### src/rtl/rhd_spi_if.sv
// SPI pin bundle between an RHD-style SPI master and the chip (or its emulator).
interface rhd_spi_if;
    logic SCLK;
    logic CS;
    logic MOSI;
    logic MISO;

    modport master (output SCLK, output CS, output MOSI, input MISO);
    modport slave  (input SCLK, input CS, input MOSI, output MISO);
endinterface

### src/rtl/rhd_spi_slave_emulator.sv
// RHD2000-style SPI responder: oversampled pins, 32-bit frames, results returned two frames later.
module rhd_spi_slave_emulator #(
    parameter int unsigned NUM_RW  = 40,
    parameter logic [7:0]  CHIP_ID = 8'h01
) (
    input  logic        clk,
    input  logic        rstn,
    rhd_spi_if.slave    spi,
    input  logic [15:0] sample_in,
    output logic        conv_valid,
    output logic [5:0]  conv_chan,
    output logic        cal_pulse,
    output logic        frame_done,
    output logic        frame_err,
    output logic [15:0] cmd_out
);

    localparam int unsigned FRAME_BITS = 32;
    localparam int unsigned CNT_W      = 6;
    localparam int unsigned ADDR_W     = 6;
    localparam logic [CNT_W-1:0] CNT_FULL = CNT_W'(FRAME_BITS);
    localparam logic [CNT_W-1:0] CNT_SAT  = CNT_W'(FRAME_BITS + 1);

    typedef enum logic [1:0] {IDLE, SHIFT, DECODE} state_t;

    state_t                  state;
    logic [2:0]              sclk_sync;
    logic [2:0]              cs_sync;
    logic [1:0]              mosi_sync;
    logic [FRAME_BITS-1:0]   rx;
    logic [FRAME_BITS-1:0]   tx;
    logic [FRAME_BITS-1:0]   pipe_a;
    logic [FRAME_BITS-1:0]   pipe_b;
    logic [CNT_W-1:0]        bit_cnt;
    logic                    cs_pend;
    logic                    miso;
    logic [7:0]              regs [NUM_RW];

    logic                    sclk_rise;
    logic                    sclk_fall;
    logic                    cs_rise;
    logic                    cs_fall;
    logic [15:0]             cmd;
    logic [ADDR_W-1:0]       addr;
    logic [7:0]              data;
    logic [FRAME_BITS-1:0]   result;
    logic                    is_conv;
    logic                    is_cal;
    logic                    do_write;

    assign spi.MISO = miso;

    // Edges come from the 2nd/3rd synchronizer stages, so MOSI is taken from its 2nd stage too.
    assign sclk_rise = sclk_sync[1] & ~sclk_sync[2];
    assign sclk_fall = ~sclk_sync[1] & sclk_sync[2];
    assign cs_rise   = cs_sync[1] & ~cs_sync[2];
    assign cs_fall   = ~cs_sync[1] & cs_sync[2];

    // Command decode and result for the frame held in rx.
    always_comb begin
        cmd      = rx[31:16];
        addr     = cmd[13:8];
        data     = cmd[7:0];
        result   = '0;
        is_conv  = 1'b0;
        is_cal   = 1'b0;
        do_write = 1'b0;
        case (cmd[15:14])
            2'b00: begin
                is_conv = 1'b1;
                result  = {16'h0, sample_in};
            end
            2'b01: is_cal = (cmd[15:8] == 8'h55);
            2'b10: begin
                do_write = (32'(addr) < NUM_RW);
                result   = {16'h0, 8'hFF, data};
            end
            default: begin
                if (32'(addr) < NUM_RW) begin
                    result = {24'h0, regs[addr]};
                end else if (addr == 6'd63) begin
                    result = {24'h0, CHIP_ID};
                end
            end
        endcase
    end

    // CS synchronizer resets low so a frame only starts on a real CS falling edge after reset.
    always_ff @(posedge clk or negedge rstn) begin
        if (!rstn) begin
            state      <= IDLE;
            sclk_sync  <= '0;
            cs_sync    <= '0;
            mosi_sync  <= '0;
            rx         <= '0;
            tx         <= '0;
            pipe_a     <= '0;
            pipe_b     <= '0;
            bit_cnt    <= '0;
            cs_pend    <= 1'b0;
            miso       <= 1'b0;
            conv_valid <= 1'b0;
            conv_chan  <= '0;
            cal_pulse  <= 1'b0;
            frame_done <= 1'b0;
            frame_err  <= 1'b0;
            cmd_out    <= '0;
            for (int i = 0; i < int'(NUM_RW); i++) begin
                regs[i] <= '0;
            end
        end else begin
            sclk_sync  <= {sclk_sync[1:0], spi.SCLK};
            cs_sync    <= {cs_sync[1:0], spi.CS};
            mosi_sync  <= {mosi_sync[0], spi.MOSI};
            conv_valid <= 1'b0;
            cal_pulse  <= 1'b0;
            frame_done <= 1'b0;
            frame_err  <= 1'b0;
            case (state)
                IDLE: begin
                    miso <= 1'b0;
                    if (cs_fall || cs_pend) begin
                        cs_pend <= 1'b0;
                        tx      <= pipe_b;
                        miso    <= pipe_b[31];
                        bit_cnt <= '0;
                        state   <= SHIFT;
                    end
                end
                SHIFT: begin
                    if (cs_rise) begin
                        miso <= 1'b0;
                        if (bit_cnt == CNT_FULL) begin
                            state <= DECODE;
                        end else begin
                            frame_err <= 1'b1;
                            state     <= IDLE;
                        end
                    end else if (sclk_rise) begin
                        rx <= {rx[30:0], mosi_sync[1]};
                        if (bit_cnt != CNT_SAT) begin
                            bit_cnt <= bit_cnt + CNT_W'(1);
                        end
                    end else if (sclk_fall && (bit_cnt != '0)) begin
                        tx   <= {tx[30:0], 1'b0};
                        miso <= tx[30];
                    end
                end
                DECODE: begin
                    miso       <= 1'b0;
                    cs_pend    <= cs_fall;
                    pipe_b     <= pipe_a;
                    pipe_a     <= result;
                    cmd_out    <= cmd;
                    frame_done <= 1'b1;
                    if (is_conv) begin
                        conv_valid <= 1'b1;
                        conv_chan  <= addr;
                    end
                    if (is_cal) begin
                        cal_pulse <= 1'b1;
                    end
                    if (do_write) begin
                        regs[addr] <= data;
                    end
                    state <= IDLE;
                end
                default: state <= IDLE;
            endcase
        end
    end

endmodule

### src/flat_wrapper.sv
// flat-port wrapper written by rule: the top's interface ports become plain ports
module rhd_spi_slave_emulator_flat 
#(
    parameter int unsigned NUM_RW  = 40,
    parameter logic [7:0]  CHIP_ID = 8'h01
)
  (clk, rstn, sample_in, conv_valid, conv_chan, cal_pulse, frame_done, frame_err, cmd_out, spi_SCLK, spi_CS, spi_MOSI, spi_MISO);
  rhd_spi_if spi_i ();
  input  logic clk;
  input  logic rstn;
  input  logic [15:0] sample_in;
  output logic conv_valid;
  output logic [5:0] conv_chan;
  output logic cal_pulse;
  output logic frame_done;
  output logic frame_err;
  output logic [15:0] cmd_out;
  input wire logic [$bits(spi_i.SCLK)-1:0] spi_SCLK;
  input wire logic [$bits(spi_i.CS)-1:0] spi_CS;
  input wire logic [$bits(spi_i.MOSI)-1:0] spi_MOSI;
  output wire logic [$bits(spi_i.MISO)-1:0] spi_MISO;
  assign spi_i.SCLK = spi_SCLK;
  assign spi_i.CS = spi_CS;
  assign spi_i.MOSI = spi_MOSI;
  assign spi_MISO = spi_i.MISO;
  rhd_spi_slave_emulator #(.NUM_RW(NUM_RW), .CHIP_ID(CHIP_ID)) u_core (.clk(clk), .rstn(rstn), .spi(spi_i), .sample_in(sample_in), .conv_valid(conv_valid), .conv_chan(conv_chan), .cal_pulse(cal_pulse), .frame_done(frame_done), .frame_err(frame_err), .cmd_out(cmd_out));
endmodule
### config.mk
export PLATFORM = ihp-sg13g2
export DESIGN_NAME = rhd_spi_slave_emulator_flat
export DESIGN_NICKNAME = d
export VERILOG_FILES = /design/src/rtl/rhd_spi_if.sv /design/src/rtl/rhd_spi_slave_emulator.sv /design/src/flat_wrapper.sv
export SDC_FILE = /design/constraint.sdc
export NUM_CORES = 1
export LEC_CHECK = 0
export CAP_MARGIN = 0
export CELL_PAD_IN_SITES_DETAIL_PLACEMENT = 1
export CELL_PAD_IN_SITES_GLOBAL_PLACEMENT = 2
export CORE_UTILIZATION = 35
export CTS_CLUSTER_DIAMETER = 200
export DETAILED_ROUTE_END_ITERATION = 6
export DONT_BUFFER_PORTS = 1
export PLACE_DENSITY = 0.61
export REMOVE_ABC_BUFFERS = 1
export SETUP_SLACK_MARGIN = 0.02
export SLEW_MARGIN = 20
export SYNTH_ARGS = -nofsm -noshare
export SYNTH_HDL_FRONTEND = slang
export SYNTH_SLANG_ARGS = --single-unit
### constraint.sdc
create_clock -name clk -period 2.3 [get_ports clk]
set_input_delay 0.23 -clock clk [delete_from_list [all_inputs] [get_ports clk]]
set_output_delay 0.23 -clock clk [all_outputs]
set_load 0.05 [all_outputs]
### ihp-sg13g2_excerpts/config.mk
# Some lines of ihp-sg13g2/config.mk
# The design's config.mk overrides what is set with ?=.
export DONT_USE_CELLS += \
sg13g2_lgcp_1 \
sg13g2_sighold \
sg13g2_slgcp_1 \
sg13g2_dfrbp_2
export MIN_ROUTING_LAYER    ?= Metal2
export MAX_ROUTING_LAYER    ?= Metal5
### ihp-sg13g2_excerpts/tech.lef
# Some lines of ihp-sg13g2/lef/sg13g2_tech.lef
LAYER Metal2
  TYPE ROUTING ;
  DIRECTION VERTICAL ;
  PITCH 0.48 ;
  WIDTH 0.20 ;
END Metal2
LAYER Metal3
  TYPE ROUTING ;
  DIRECTION HORIZONTAL ;
  PITCH 0.42 ;
  WIDTH 0.20 ;
END Metal3
LAYER Metal4
  TYPE ROUTING ;
  DIRECTION VERTICAL ;
  PITCH 0.48 ;
  WIDTH 0.20 ;
END Metal4
LAYER Metal5
  TYPE ROUTING ;
  DIRECTION HORIZONTAL ;
  PITCH 0.42 ;
  WIDTH 0.20 ;
END Metal5
# Some lines of ihp-sg13g2/lef/sg13g2_stdcell.lef
SITE CoreSite
  CLASS CORE ;
  SIZE 0.48 BY 3.78 ;
END CoreSite
### ihp-sg13g2_excerpts/setRC.tcl
# Some lines of ihp-sg13g2/setRC.tcl
# kohm/um and pF/um, for estimates until the routed wires are extracted.
set_layer_rc -layer Metal2 -resistance 2.53519E-03 -capacitance 1.69121E-04
set_layer_rc -layer Metal3 -resistance 1.54329E-03 -capacitance 1.82832E-04
set_layer_rc -layer Metal4 -resistance 6.31424E-04 -capacitance 1.66454E-04
set_layer_rc -layer Metal5 -resistance 6.84051E-04 -capacitance 8.57431E-05
set_wire_rc -signal -resistance 2.07259E-03 -capacitance 1.73072E-04
set_wire_rc -clock -resistance 2.48603E-03 -capacitance 1.44812E-04
### ihp-sg13g2_excerpts/cells.lib
/* Excerpt of the cell library that the flow read, with its values unchanged. It holds, for a
   selection of cell families, the type with the most instances after synthesis (run 1). Some cells
   of the worst setup path after layout (run 1) are included. Some of that path's arcs have their
   delay table, with only the index points near the path's slews and loads. Of an arc's conditions,
   only those that set its delay on the path are kept. Other cells, attributes and tables are
   omitted. */
/* ihp-sg13g2/lib/sg13g2_stdcell_typ_1p20V_25C.lib */
library (sg13g2_stdcell_typ_1p20V_25C) {
  delay_model : table_lookup;
  capacitive_load_unit (1,pf);
  leakage_power_unit : "1pW";
  time_unit : "1ns";
  voltage_unit : "1V";
  nom_temperature : 25;
  nom_voltage : 1.2;
  operating_conditions (sg13g2_stdcell_typ_1p20V_25C) {
    process : 1;
    temperature : 25;
    voltage : 1.2;
  }
  lu_table_template (TIMING_DELAY_7x7ds1) {
    variable_1 : input_net_transition;
    variable_2 : total_output_net_capacitance;
  }
  cell (sg13g2_buf_2) {
    area : 9.072;
    pin (X) {
      direction : "output";
      function : "A";
      timing () {
        related_pin : "A";
        timing_sense : positive_unate;
        timing_type : combinational;
        cell_rise (TIMING_DELAY_7x7ds1) {
          index_1 ("0.3294, 0.6408, 1.263");
          index_2 ("0.001, 0.0468, 0.078");
          values ( \
            "0.152792, 0.229717, 0.272788", \
            "0.200937, 0.287749, 0.330368", \
            "0.26609, 0.368462, 0.411913" \
          );
        }
      }
    }
    pin (A) {
      direction : "input";
      capacitance : 0.00261926;
    }
  }
  cell (sg13g2_dfrbpq_1) {
    area : 48.9888;
    cell_leakage_power : 510.516;
    pin (Q) {
      direction : "output";
      function : "IQ";
      timing () {
        related_pin : "CLK";
        timing_sense : non_unate;
        timing_type : rising_edge;
        cell_fall (TIMING_DELAY_7x7ds1) {
          index_1 ("0.0186, 0.0966, 0.174");
          index_2 ("0.001, 0.0234, 0.039");
          values ( \
            "0.154285, 0.209118, 0.243731", \
            "0.191894, 0.246853, 0.281603", \
            "0.217177, 0.272107, 0.306819" \
          );
        }
      }
    }
    pin (CLK) {
      direction : "input";
      capacitance : 0.00276968;
    }
    pin (D) {
      direction : "input";
      capacitance : 0.00141962;
    }
    pin (RESET_B) {
      direction : "input";
      capacitance : 0.00508666;
    }
    ff (IQ,IQN) {
      clear : "RESET_B'";
      clocked_on : "CLK";
      next_state : "D";
    }
  }
  cell (sg13g2_mux2_1) {
    area : 18.144;
    cell_leakage_power : 246.339;
    pin (X) {
      direction : "output";
      function : "(!S*A0)+(S*A1)";
      timing () {
        related_pin : "S";
        timing_sense : negative_unate;
        timing_type : combinational;
        when : "(A0 * !A1)";
        cell_fall (TIMING_DELAY_7x7ds1) {
          index_1 ("0.0966, 0.174, 0.3294");
          index_2 ("0.001, 0.0234");
          values ( \
            "0.171992, 0.237997", \
            "0.193266, 0.259153", \
            "0.223782, 0.289763" \
          );
        }
      }
    }
    pin (A0) {
      direction : "input";
      capacitance : 0.00278055;
    }
    pin (A1) {
      direction : "input";
      capacitance : 0.00288461;
    }
    pin (S) {
      direction : "input";
      capacitance : 0.00505031;
    }
  }
  cell (sg13g2_nand2_1) {
    area : 7.2576;
    cell_leakage_power : 81.2456;
    pin (Y) {
      direction : "output";
      function : "!(A*B)";
    }
    pin (A) {
      direction : "input";
      capacitance : 0.00288593;
    }
    pin (B) {
      direction : "input";
      capacitance : 0.00297812;
    }
  }
  cell (sg13g2_nand2_2) {
    area : 10.8864;
    pin (Y) {
      direction : "output";
      function : "!(A*B)";
      timing () {
        related_pin : "A";
        timing_sense : negative_unate;
        timing_type : combinational;
        cell_fall (TIMING_DELAY_7x7ds1) {
          index_1 ("0.0186, 0.0966");
          index_2 ("0.001, 0.0468, 0.078");
          values ( \
            "0.027759, 0.128487, 0.194985", \
            "0.0486642, 0.169885, 0.237191" \
          );
        }
      }
    }
    pin (A) {
      direction : "input";
      capacitance : 0.00559162;
    }
    pin (B) {
      direction : "input";
      capacitance : 0.00571313;
    }
  }
  cell (sg13g2_nor3_1) {
    area : 9.072;
    pin (Y) {
      direction : "output";
      function : "!(A+B+C)";
      timing () {
        related_pin : "C";
        timing_sense : negative_unate;
        timing_type : combinational;
        cell_rise (TIMING_DELAY_7x7ds1) {
          index_1 ("0.0186, 0.0966, 0.174");
          index_2 ("0.039, 0.0648");
          values ( \
            "0.392517, 0.618077", \
            "0.42247, 0.648649", \
            "0.452484, 0.678887" \
          );
        }
      }
    }
    pin (A) {
      direction : "input";
      capacitance : 0.00301098;
    }
    pin (B) {
      direction : "input";
      capacitance : 0.00302226;
    }
    pin (C) {
      direction : "input";
      capacitance : 0.00289876;
    }
  }
}
[The excerpt's cells in the synthesized netlist (run 1)]
Instances and area
  mux2_1: count 477, total area 8654.7 µm²
  dfrbpq_1: count 459, total area 22485.9 µm²
  nand2_1: count 99, total area 718.5 µm²
  buf_2: count 49, total area 444.5 µm²
  nor3_1: count 6, total area 54.4 µm²
  nand2_2: count 3, total area 32.7 µm²
  other types (31): count 523, total area 6306.5 µm²
  total: count 1616, total area 38697.2 µm²

[Cell delays on the worst setup path of the routed design (run 1)]
Loads are pin plus wire capacitance. Wire resistance can move a delay away from a plain table lookup.
Start of the path
  path type: flip-flop to flip-flop
  launch clock arrival: 0.3272 ns
Arc by arc
  dfrbpq_1: pins CLK to Q, edges rise to fall, wire delay to the input 0.0000 ns, input transition 0.0251 ns, fanout 6, output load 0.0224 pF, arc delay 0.2096 ns, arrival at the output 0.5368 ns
  nand2b_2: pins A_N to Y, edges fall to fall, wire delay to the input 0.0003 ns, input transition 0.0763 ns, fanout 2, output load 0.0138 pF, arc delay 0.1414 ns, arrival at the output 0.6784 ns
  nor3_1: pins C to Y, edges fall to rise, wire delay to the input 0.0003 ns, input transition 0.0640 ns, fanout 4, output load 0.0517 pF, arc delay 0.5196 ns, arrival at the output 1.1983 ns
  buf_2: pins A to X, edges rise to rise, wire delay to the input 0.0024 ns, input transition 0.6594 ns, fanout 4, output load 0.0227 pF, arc delay 0.2441 ns, arrival at the output 1.4448 ns
  nand2_2: pins A to Y, edges rise to fall, wire delay to the input 0.0002 ns, input transition 0.0741 ns, fanout 4, output load 0.0232 pF, arc delay 0.0983 ns, arrival at the output 1.5433 ns
  nor2_1: pins B to Y, edges fall to rise, wire delay to the input 0.0002 ns, input transition 0.0858 ns, fanout 1, output load 0.0111 pF, arc delay 0.1195 ns, arrival at the output 1.6630 ns
  buf_1: pins A to X, edges rise to rise, wire delay to the input 0.0002 ns, input transition 0.1176 ns, fanout 8, output load 0.0755 pF, arc delay 0.2989 ns, arrival at the output 1.9621 ns
  mux2_1: pins S to X, edges rise to fall, wire delay to the input 0.0030 ns, input transition 0.3107 ns, fanout 1, output load 0.0024 pF, arc delay 0.2243 ns, arrival at the output 2.1894 ns
End of the path
  arrival: 2.1894 ns
  data required time: 2.5128 ns
  slack: 0.3234 ns

==> metrics.md, run 1 <==
| Metric | Value |
|---|---|
| Status | `finished with violations` |
| Violated checks | `fanout limit` |
| Worst slew margin relative to its limit | `0.470` |
| Fraction of power spent switching nets | `0.149` |
| Element type at the critical path end | `register` |
| Die ar. | `around 0.14 mm²` |
| Metal4 WL post-DR | `roughly 1200 µm` |
| Leak Pwr | `around 4400 nW` |
| TritonCTS clock tree | `done` |
| Worst-path fanout max | `8` |
| Antenna diode count | `0` |
| Worst hold path class | `in -> async` |
| Setup violations, final | `0` |
| Commonest cells after routing, fill and taps aside | `sg13g2_mux2_1, sg13g2_dfrbpq_1, sg13g2_buf_1` |
| Fmax achieved | `slightly above 500 MHz` |
| Well tap count | `0` |
| Vertical extent of the die | `368 µm` |
| Vias per inst | `7.43` |
| Routed length on Metal2 | `roughly 40000 µm` |
| Clock Path Buffers | `3` |
| Commonest non-fill, non-tap cell in the layout | `sg13g2_mux2_1` |
| First-pass iteration count of the detailed router | `5` |
| Clock root cell | `sg13g2_buf_16` |
| Switching pwr | `2.84 mW` |
| Routed length on Metal3 | `40900 µm` |
| Share of final-layout standard cells stronger than drive strength 1 | `0.0831` |
| CP required | `2510 ps` |
| Average wire per standard cell | `47.3 µm` |
| Fraction of post-synthesis cell area in the top cell type by area | `0.581` |
| Sequential share of power | `0.573` |
| Total cell area at the placement stage | `0.0384 mm²` |
| Fin crit share | `0.859` |
| Placeable core region | `0.109 mm²` |
| Post-synthesis sequential element count | `459` |
| Cell area after synthesis | `0.0387 mm²` |
| Number of cells on the worst reg-to-reg path | `7` |
| Residual antenna-violating net count after detailed routing | `0` |
| Initial core utilization | `0.354` |
| Internal power | `between 15 and 20 mW` |
| CTS clock-pin slew for the worst setup and hold paths | `about 30 ps` |
| Reg2reg end | `u_core.regs[70]$_DFFE_PN0P_` |
| Count of cells resized by post-cts repair | `0` |
| Clock Sinks | `roughly 460` |
| Uppermost metal layer occupied by signal nets | `Metal4` |
| Ys flop type | `sg13g2_dfrbpq_1` |
| Detailed Route Iter0 Violations | `603` |
| Wire length of the first global-routing pass | `between 100000 and 150000 µm` |
| RSZ-0062 raised after global routing | `false` |
| Mapped Avg Cell Area | `23.9 µm²` |
| Transition time at the pin with the least slew margin | `between 1000 and 1500 ps` |
| Wirelength, routed | `82500 µm` |
| Post-CTS setup buffer count | `0` |
| Via total after detailed routing | `between 10000 and 15000` |
| Yosys top cell by area | `sg13g2_dfrbpq_1` |
| Part of the power in the clock network | `0.408` |
| Maximum clock skew at final layout | `9.25 ps` |
| DP Worst Slack | `337 ps` |
| Sequential share of the synthesized area | `0.581` |
| Post-layout minimum cycle time | `between 1500 and 2000 ps` |
| Unique cell type count in the Yosys netlist | `37` |
| Initial antenna violation count | `0` |
| Setup slack after layout | `323 ps` |
| Horizontal die dimension | `368 µm` |
| Power per Cell Area | `around 450 mW/mm²` |
| Register-to-Register Setup Slack | `between 300 and 400 ps` |
| Number of warnings printed during yosys synthesis | `1` |
| TritonCTS Buffers | `between 70 and 80` |
| Top-level port count | `48` |
| Startpoint-to-endpoint class of the critical path | `reg -> reg` |
| Total of buffers placed on input and output ports | `0` |
| Routability congestion estimate from global placement | `0.480` |
| Slew Viols, Final | `0` |
| Worst hold slack across all endpoints | `approximately 50 ps` |
| Maximum number of pins on one net before global-route repair | `460` |
| # rows | `between 80 and 90` |
| Logic gate share of total power | `0.019` |
| Clock latency at the later pin of the worst-skew pair | `roughly 330 ps` |
| Worst Setup Start Kind | `register` |
| Final design utilization | `0.386` |
| Final hold viol count | `0` |
| Top cells by area in the synthesized netlist | `sg13g2_dfrbpq_1, sg13g2_mux2_1, sg13g2_mux4_1` |
| Pins over their fanout limit | `2` |
| Reg-to-reg critical path startpoint | `u_core.state[0]$_DFFE_PN0P_` |
| Total number of nets in the final design | `around 1800` |
| Worst-case vdd ir drop | `between 6000 and 7000 µV` |
| Global routing usage summed across all routing layers | `0.0794` |
| Maxcap violations | `0` |
| Detailed placement HPWL | `56900 µm` |
| DRC violations left | `0` |
| Syn-to-layout area delta | `9.04%` |
| # hold bufs at CTS | `6` |
| Design Area, Final | `between 0.04 and 0.05 mm²` |
| Overall power of the completed layout | `between 15 and 20 mW` |
| Number of H-tree branching levels | `4` |
| Gate Count Post-Synth | `roughly 1600` |
| Data arrival time of the worst path | `2190 ps` |
| Vias in the first global route | `14764` |
| Total congestion overflow | `0` |
critical path: stages, from the launching register on:
cell and delay (ps):
sg13g2_dfrbpq_1 210, sg13g2_nand2b_2 140, sg13g2_nor3_1 520, sg13g2_buf_2 240
sg13g2_nand2_2 100, sg13g2_nor2_1 120, sg13g2_buf_1 300, sg13g2_mux2_1 220
synthesized netlist by cell type, types with 3 or more instances:
cell / n
sg13g2_nor2b_1: 22
sg13g2_or2_1: 4
sg13g2_buf_1: 59
sg13g2_buf_4: 57
sg13g2_o21ai_1: 92
sg13g2_buf_2: 49
sg13g2_a22oi_1: 57
sg13g2_inv_1: 11
sg13g2_a21o_1: 10
sg13g2_nand4_1: 3
sg13g2_and2_1: 21
sg13g2_nand2b_1: 11
sg13g2_and3_1: 4
sg13g2_mux4_1: 24
sg13g2_nor3_1: 6
sg13g2_nand3_1: 16
sg13g2_dfrbpq_1: 459
sg13g2_a21oi_1: 24
sg13g2_nand2_2: 3
sg13g2_buf_8: 16
sg13g2_mux2_1: 477
sg13g2_nor2_2: 5
sg13g2_and4_1: 3
sg13g2_nand2_1: 99
sg13g2_a221oi_1: 41
sg13g2_nor2_1: 29
sequential cells by signal, summed over array words and instances, names as in the netlist:
signal	count
u_core.pipe_b	16
u_core.state	2
u_core.spi.MISO	1
u_core.frame_done	1
u_core.conv_valid	1
u_core.rx	32
u_core.bit_cnt	6
u_core.cal_pulse	1
u_core.tx	31
u_core.mosi_sync	2
u_core.cs_sync	3
u_core.cs_pend	1
u_core.regs	320
u_core.conv_chan	6
u_core.pipe_a	16
u_core.cmd_out	16
u_core.sclk_sync	3
u_core.frame_err	1
routing by layer:
layer / global-route usage / vias to the layer above
Metal1: - / 6420
Metal2: 0.177 / 6428
Metal3: 0.141 / 110
Metal4: 0.00195 / 0
Metal5: 0 / -
stage by stage:
step                cells  TNS [ps]
global placement     1655         0
finish               1744         0
global route         1744         0
floorplan            1433   -131360
detailed placement   1655         0
CTS                  1743         0
cell type report:
cell class	instances	area, µm²
Clock buffer	82	3720
Multi-Input combinational cell	961	14000
Timing Repair Buffer	229	1950
Sequential cell	459	22500
Fill cell	6787	67000
Inverter	13	78.0
worst max path at each step:
stage                                 from                     endpoint  slack (ps)  cells past startpoint
2_1_floorplan  u_core.state[0]$_DFFE_PN0P_    u_core.rx[27]$_DFFE_PN0P_        -710                      4
3_3_place_gp   u_core.state[0]$_DFFE_PN0P_    u_core.rx[24]$_DFFE_PN0P_         310                      7
3_5_place_dp   u_core.state[0]$_DFFE_PN0P_  u_core.regs[77]$_DFFE_PN0P_         340                      7
4_1_cts        u_core.state[0]$_DFFE_PN0P_    u_core.rx[24]$_DFFE_PN0P_         300                      7
5_1_grt        u_core.state[0]$_DFFE_PN0P_    u_core.rx[24]$_DFFE_PN0P_         140                      7
6_report       u_core.state[0]$_DFFE_PN0P_  u_core.regs[70]$_DFFE_PN0P_         320                      7
cells by family after synthesis:
group                     synth area share
AOI/OAI and AO/OA                   0.0622
muxes                                0.247
DFF                                  0.581
and+or+nand+nor                     0.0510
buffers and inverters               0.0580
xor gates and xnor gates          0.000375
power groups by stage:
stage	Clock, mW	Combinational (mW)	Sequential (mW)
after floorplan	0	0.212	11.0
after global placement	0	0.283	11.0
after detailed placement	0	0.289	11.0
after CTS	7.81	0.295	10.9
after global routing	8.11	0.402	10.9
final	7.77	0.364	10.9
No activity file was read; power rests on OpenSTA's default activity.
==> run 2, diff against run 1 <==
--- a/config.mk
+++ b/config.mk
@@ -8,11 +8,11 @@
 export CAP_MARGIN = 0
 export CELL_PAD_IN_SITES_DETAIL_PLACEMENT = 1
 export CELL_PAD_IN_SITES_GLOBAL_PLACEMENT = 2
-export CORE_UTILIZATION = 35
+export CORE_UTILIZATION = 25
 export CTS_CLUSTER_DIAMETER = 200
 export DETAILED_ROUTE_END_ITERATION = 6
 export DONT_BUFFER_PORTS = 1
-export PLACE_DENSITY = 0.61
+export PLACE_DENSITY = 0.46
 export REMOVE_ABC_BUFFERS = 1
 export SETUP_SLACK_MARGIN = 0.02
 export SLEW_MARGIN = 20
==> metrics.md, run 2 (synthesized netlist as in run 1, its figures left out) <==
| Metric | Value |
|---|---|
| Worst hold path class | `in -> reg (was in -> async)` |
| Commonest non-fill, non-tap cell in the layout | `sg13g2_mux2_1 (unchanged)` |
| Overall power of the completed layout | `19.1 mW (about the same)` |
| Global routing usage summed across all routing layers | `0.0668 (was 0.0794)` |
| Initial core utilization | `0.253 (was 0.354)` |
| CTS clock-pin slew for the worst setup and hold paths | `30 ps (about the same)` |
| Fin crit share | `0.865 (was 0.859)` |
| Violated checks | `fanout limit (unchanged)` |
| Vertical extent of the die | `428 µm (was 368 µm)` |
| First-pass iteration count of the detailed router | `5 (unchanged)` |
| Register-to-Register Setup Slack | `310 ps (was 320 ps)` |
| CP required | `2490 ps (was 2510 ps)` |
| Placeable core region | `0.153 mm² (was 0.109 mm²)` |
| Data arrival time of the worst path | `2180 ps (was 2190 ps)` |
| TritonCTS Buffers | `75 (unchanged)` |
| Average wire per standard cell | `51.7 µm (was 47.3 µm)` |
| Antenna diode count | `0 (unchanged)` |
| Delay of the slowest critical-path stage | `330 ps (was 520 ps)` |
| Startpoint-to-endpoint class of the critical path | `reg -> reg (unchanged)` |
| Vias per inst | `7.36 (was 7.43)` |
| Clock Path Buffers | `3 (unchanged)` |
| Syn-to-layout area delta | `10.5% (was 9.04%)` |
| Number of cells on the worst reg-to-reg path | `9 (was 7)` |
| Via total after detailed routing | `13423 (was 12958)` |
| Total of buffers placed on input and output ports | `0 (unchanged)` |
| Fmax achieved | `502 MHz (was 506 MHz)` |
| Reg-to-reg critical path startpoint | `u_core.rx[26]$_DFFE_PN0P_ (was u_core.state[0]$_DFFE_PN0P_)` |
| Register bank with the most flops | `u_core.regs (unchanged)` |
| # rows | `103 (was 87)` |
| Share of final-layout standard cells stronger than drive strength 1 | `0.0855 (was 0.0831)` |
| Endpoint of the worst hold-timing path | `u_core.pipe_a[9]$_DFFE_PN0P_` |
| Slew Viols, Final | `0 (unchanged)` |
| Total cell area at the placement stage | `0.0389 mm² (was 0.0384 mm²)` |
| Element type at the critical path end | `register (unchanged)` |
| Vias in the first global route | `15181 (was 14764)` |
| Count of cells resized by post-cts repair | `0 (unchanged)` |
| RSZ-0062 raised after global routing | `false (unchanged)` |
| Number of H-tree branching levels | `4 (unchanged)` |
| Detailed placement HPWL | `70000 µm (was 56900 µm)` |
| Residual antenna-violating net count after detailed routing | `0 (unchanged)` |
| Worst Setup Start Kind | `register (unchanged)` |
| Die ar. | `0.184 mm² (was 0.135 mm²)` |
| Initial antenna violation count | `0 (unchanged)` |
| Total congestion overflow | `0 (unchanged)` |
| Hold path start | `sample_in[9]` |
| Power per Cell Area | `447 mW/mm² (was 451 mW/mm²)` |
| Total number of nets in the final design | `1841 (was 1760)` |
| Horizontal die dimension | `428 µm (was 368 µm)` |
| Placed Instances | `1735 (was 1655)` |
| Final design utilization | `0.279 (was 0.386)` |
| Routability congestion estimate from global placement | `0.456 (was 0.480)` |
| Final cell count without fillers | `1825 (was 1744)` |
| # hold bufs at CTS | `8 (was 6)` |
| TritonCTS clock tree | `done (unchanged)` |
| Worst-case vdd ir drop | `4770 µV (was 6250 µV)` |
| Wirelength, routed | `94400 µm (was 82500 µm)` |
| Pins over their fanout limit | `1 (was 2)` |
| Detailed Route Iter0 Violations | `508 (was 603)` |
| Maxcap violations | `0 (unchanged)` |
| Crit-path slowest cell | `sg13g2_dfrbpq_1 (was sg13g2_nor3_1)` |
| Setup violations, final | `0 (unchanged)` |
| Clock root cell | `sg13g2_buf_16 (unchanged)` |
| Most used cell, CP | `sg13g2_a221oi_1` |
| Commonest cells after routing, fill and taps aside | `sg13g2_mux2_1, sg13g2_dfrbpq_1, sg13g2_buf_1 (unchanged)` |
| Critical Path, Cell by Cell | `buf_1 > buf_2 > buf_1 > mux2_1 > a221oi_1 > a21o_1 > o21ai_1 > a221oi_1 > a221oi_1 (was nand2b_2 > nor3_1 > buf_2 > nand2_2 > nor2_1 > buf_1 > mux2_1)` |
| Flip-flop count of the largest register after layout | `320 (unchanged)` |
| Reg2reg end | `u_core.pipe_a[5]$_DFFE_PN0P_ (was u_core.regs[70]$_DFFE_PN0P_)` |
| Top-level port count | `48 (unchanged)` |
| Clock latency at the later pin of the worst-skew pair | `330 ps (about the same)` |
| Design Area, Final | `0.0428 mm² (was 0.0422 mm²)` |
| Final hold viol count | `0 (unchanged)` |
| DRC violations left | `0 (unchanged)` |
| Maximum clock skew at final layout | `7.53 ps (was 9.25 ps)` |
| Worst-path fanout max | `8 (unchanged)` |
| WHS Path Cells | `2` |
| Leak Pwr | `7050 nW (was 4370 nW)` |
| Worst slew margin relative to its limit | `0.785 (was 0.470)` |
| Registers with the most flip-flops | `u_core.regs: 320 flops, u_core.rx: 32 flops, u_core.tx: 31 flops (unchanged)` |
| Status | `finished with violations (unchanged)` |
| Well tap count | `0 (unchanged)` |
| Post-layout minimum cycle time | `1990 ps (was 1980 ps)` |
| Sum of negative setup slack | `0 ps (unchanged)` |
| Post-CTS setup buffer count | `0 (unchanged)` |
| Clock Sinks | `459 (unchanged)` |
| Wire length of the first global-routing pass | `134000 µm (was 121000 µm)` |
| Maximum number of pins on one net before global-route repair | `17 (was 460)` |
| Transition time at the pin with the least slew margin | `539 ps (was 1330 ps)` |
-- run 2: per-layer routing --
layer | track usage | share of wire | routed length (µm)
Metal5 | 0 | 0.0013 | 126
Metal4 | 0 | 0.0080 | 751
Metal3 | 0.119 | 0.49 | 46100
Metal2 | 0.151 | 0.50 | 47400
-- run 2: power by group --
part | internal [mW] | switching [mW]
combinational | 0.159 | 0.264
sequential | 10.9 | 0.0313
clock | 5.18 | 2.59
-- run 2: how the worst max path moves through the flow --
stage	slack, ps	cells after the start	from	end
3_3_place_gp	250	7	u_core.rx[31]$_DFFE_PN0P_	u_core.regs[201]$_DFFE_PN0P_
3_5_place_dp	300	9	u_core.rx[26]$_DFFE_PN0P_	u_core.pipe_a[1]$_DFFE_PN0P_
6_report	310	9	u_core.rx[26]$_DFFE_PN0P_	u_core.pipe_a[5]$_DFFE_PN0P_
5_1_grt	140	9	u_core.rx[26]$_DFFE_PN0P_	u_core.pipe_a[1]$_DFFE_PN0P_
4_1_cts	290	7	u_core.rx[31]$_DFFE_PN0P_	u_core.regs[203]$_DFFE_PN0P_
2_1_floorplan	-710	4	u_core.state[0]$_DFFE_PN0P_	u_core.rx[27]$_DFFE_PN0P_
-- run 2: critical path: cells and delay by family (launching register included) --
kind                   cells  cell delay, ps
muxes                      1             230
AOI/OAI and AO/OA          5             570
DFF                        1             330
buffers and inverters      3             720
-- run 2: area by class of cell --
class | count | area, µm²
fill | 10321 | 110000
sequential | 459 | 22500
multi-input combinational | 961 | 14000
clock buffer | 82 | 3720
timing repair buffer | 310 | 2510
inverter | 13 | 78.0
-- run 2: per-stage QoR --
step / hold slack, ps / setup slack (ps)
after floorplan: 184 / -711
after global placement: 188 / 246
after detailed placement: 191 / 300
after CTS: 10.3 / 290
after global routing: 72.2 / 137
final: 135 / 310
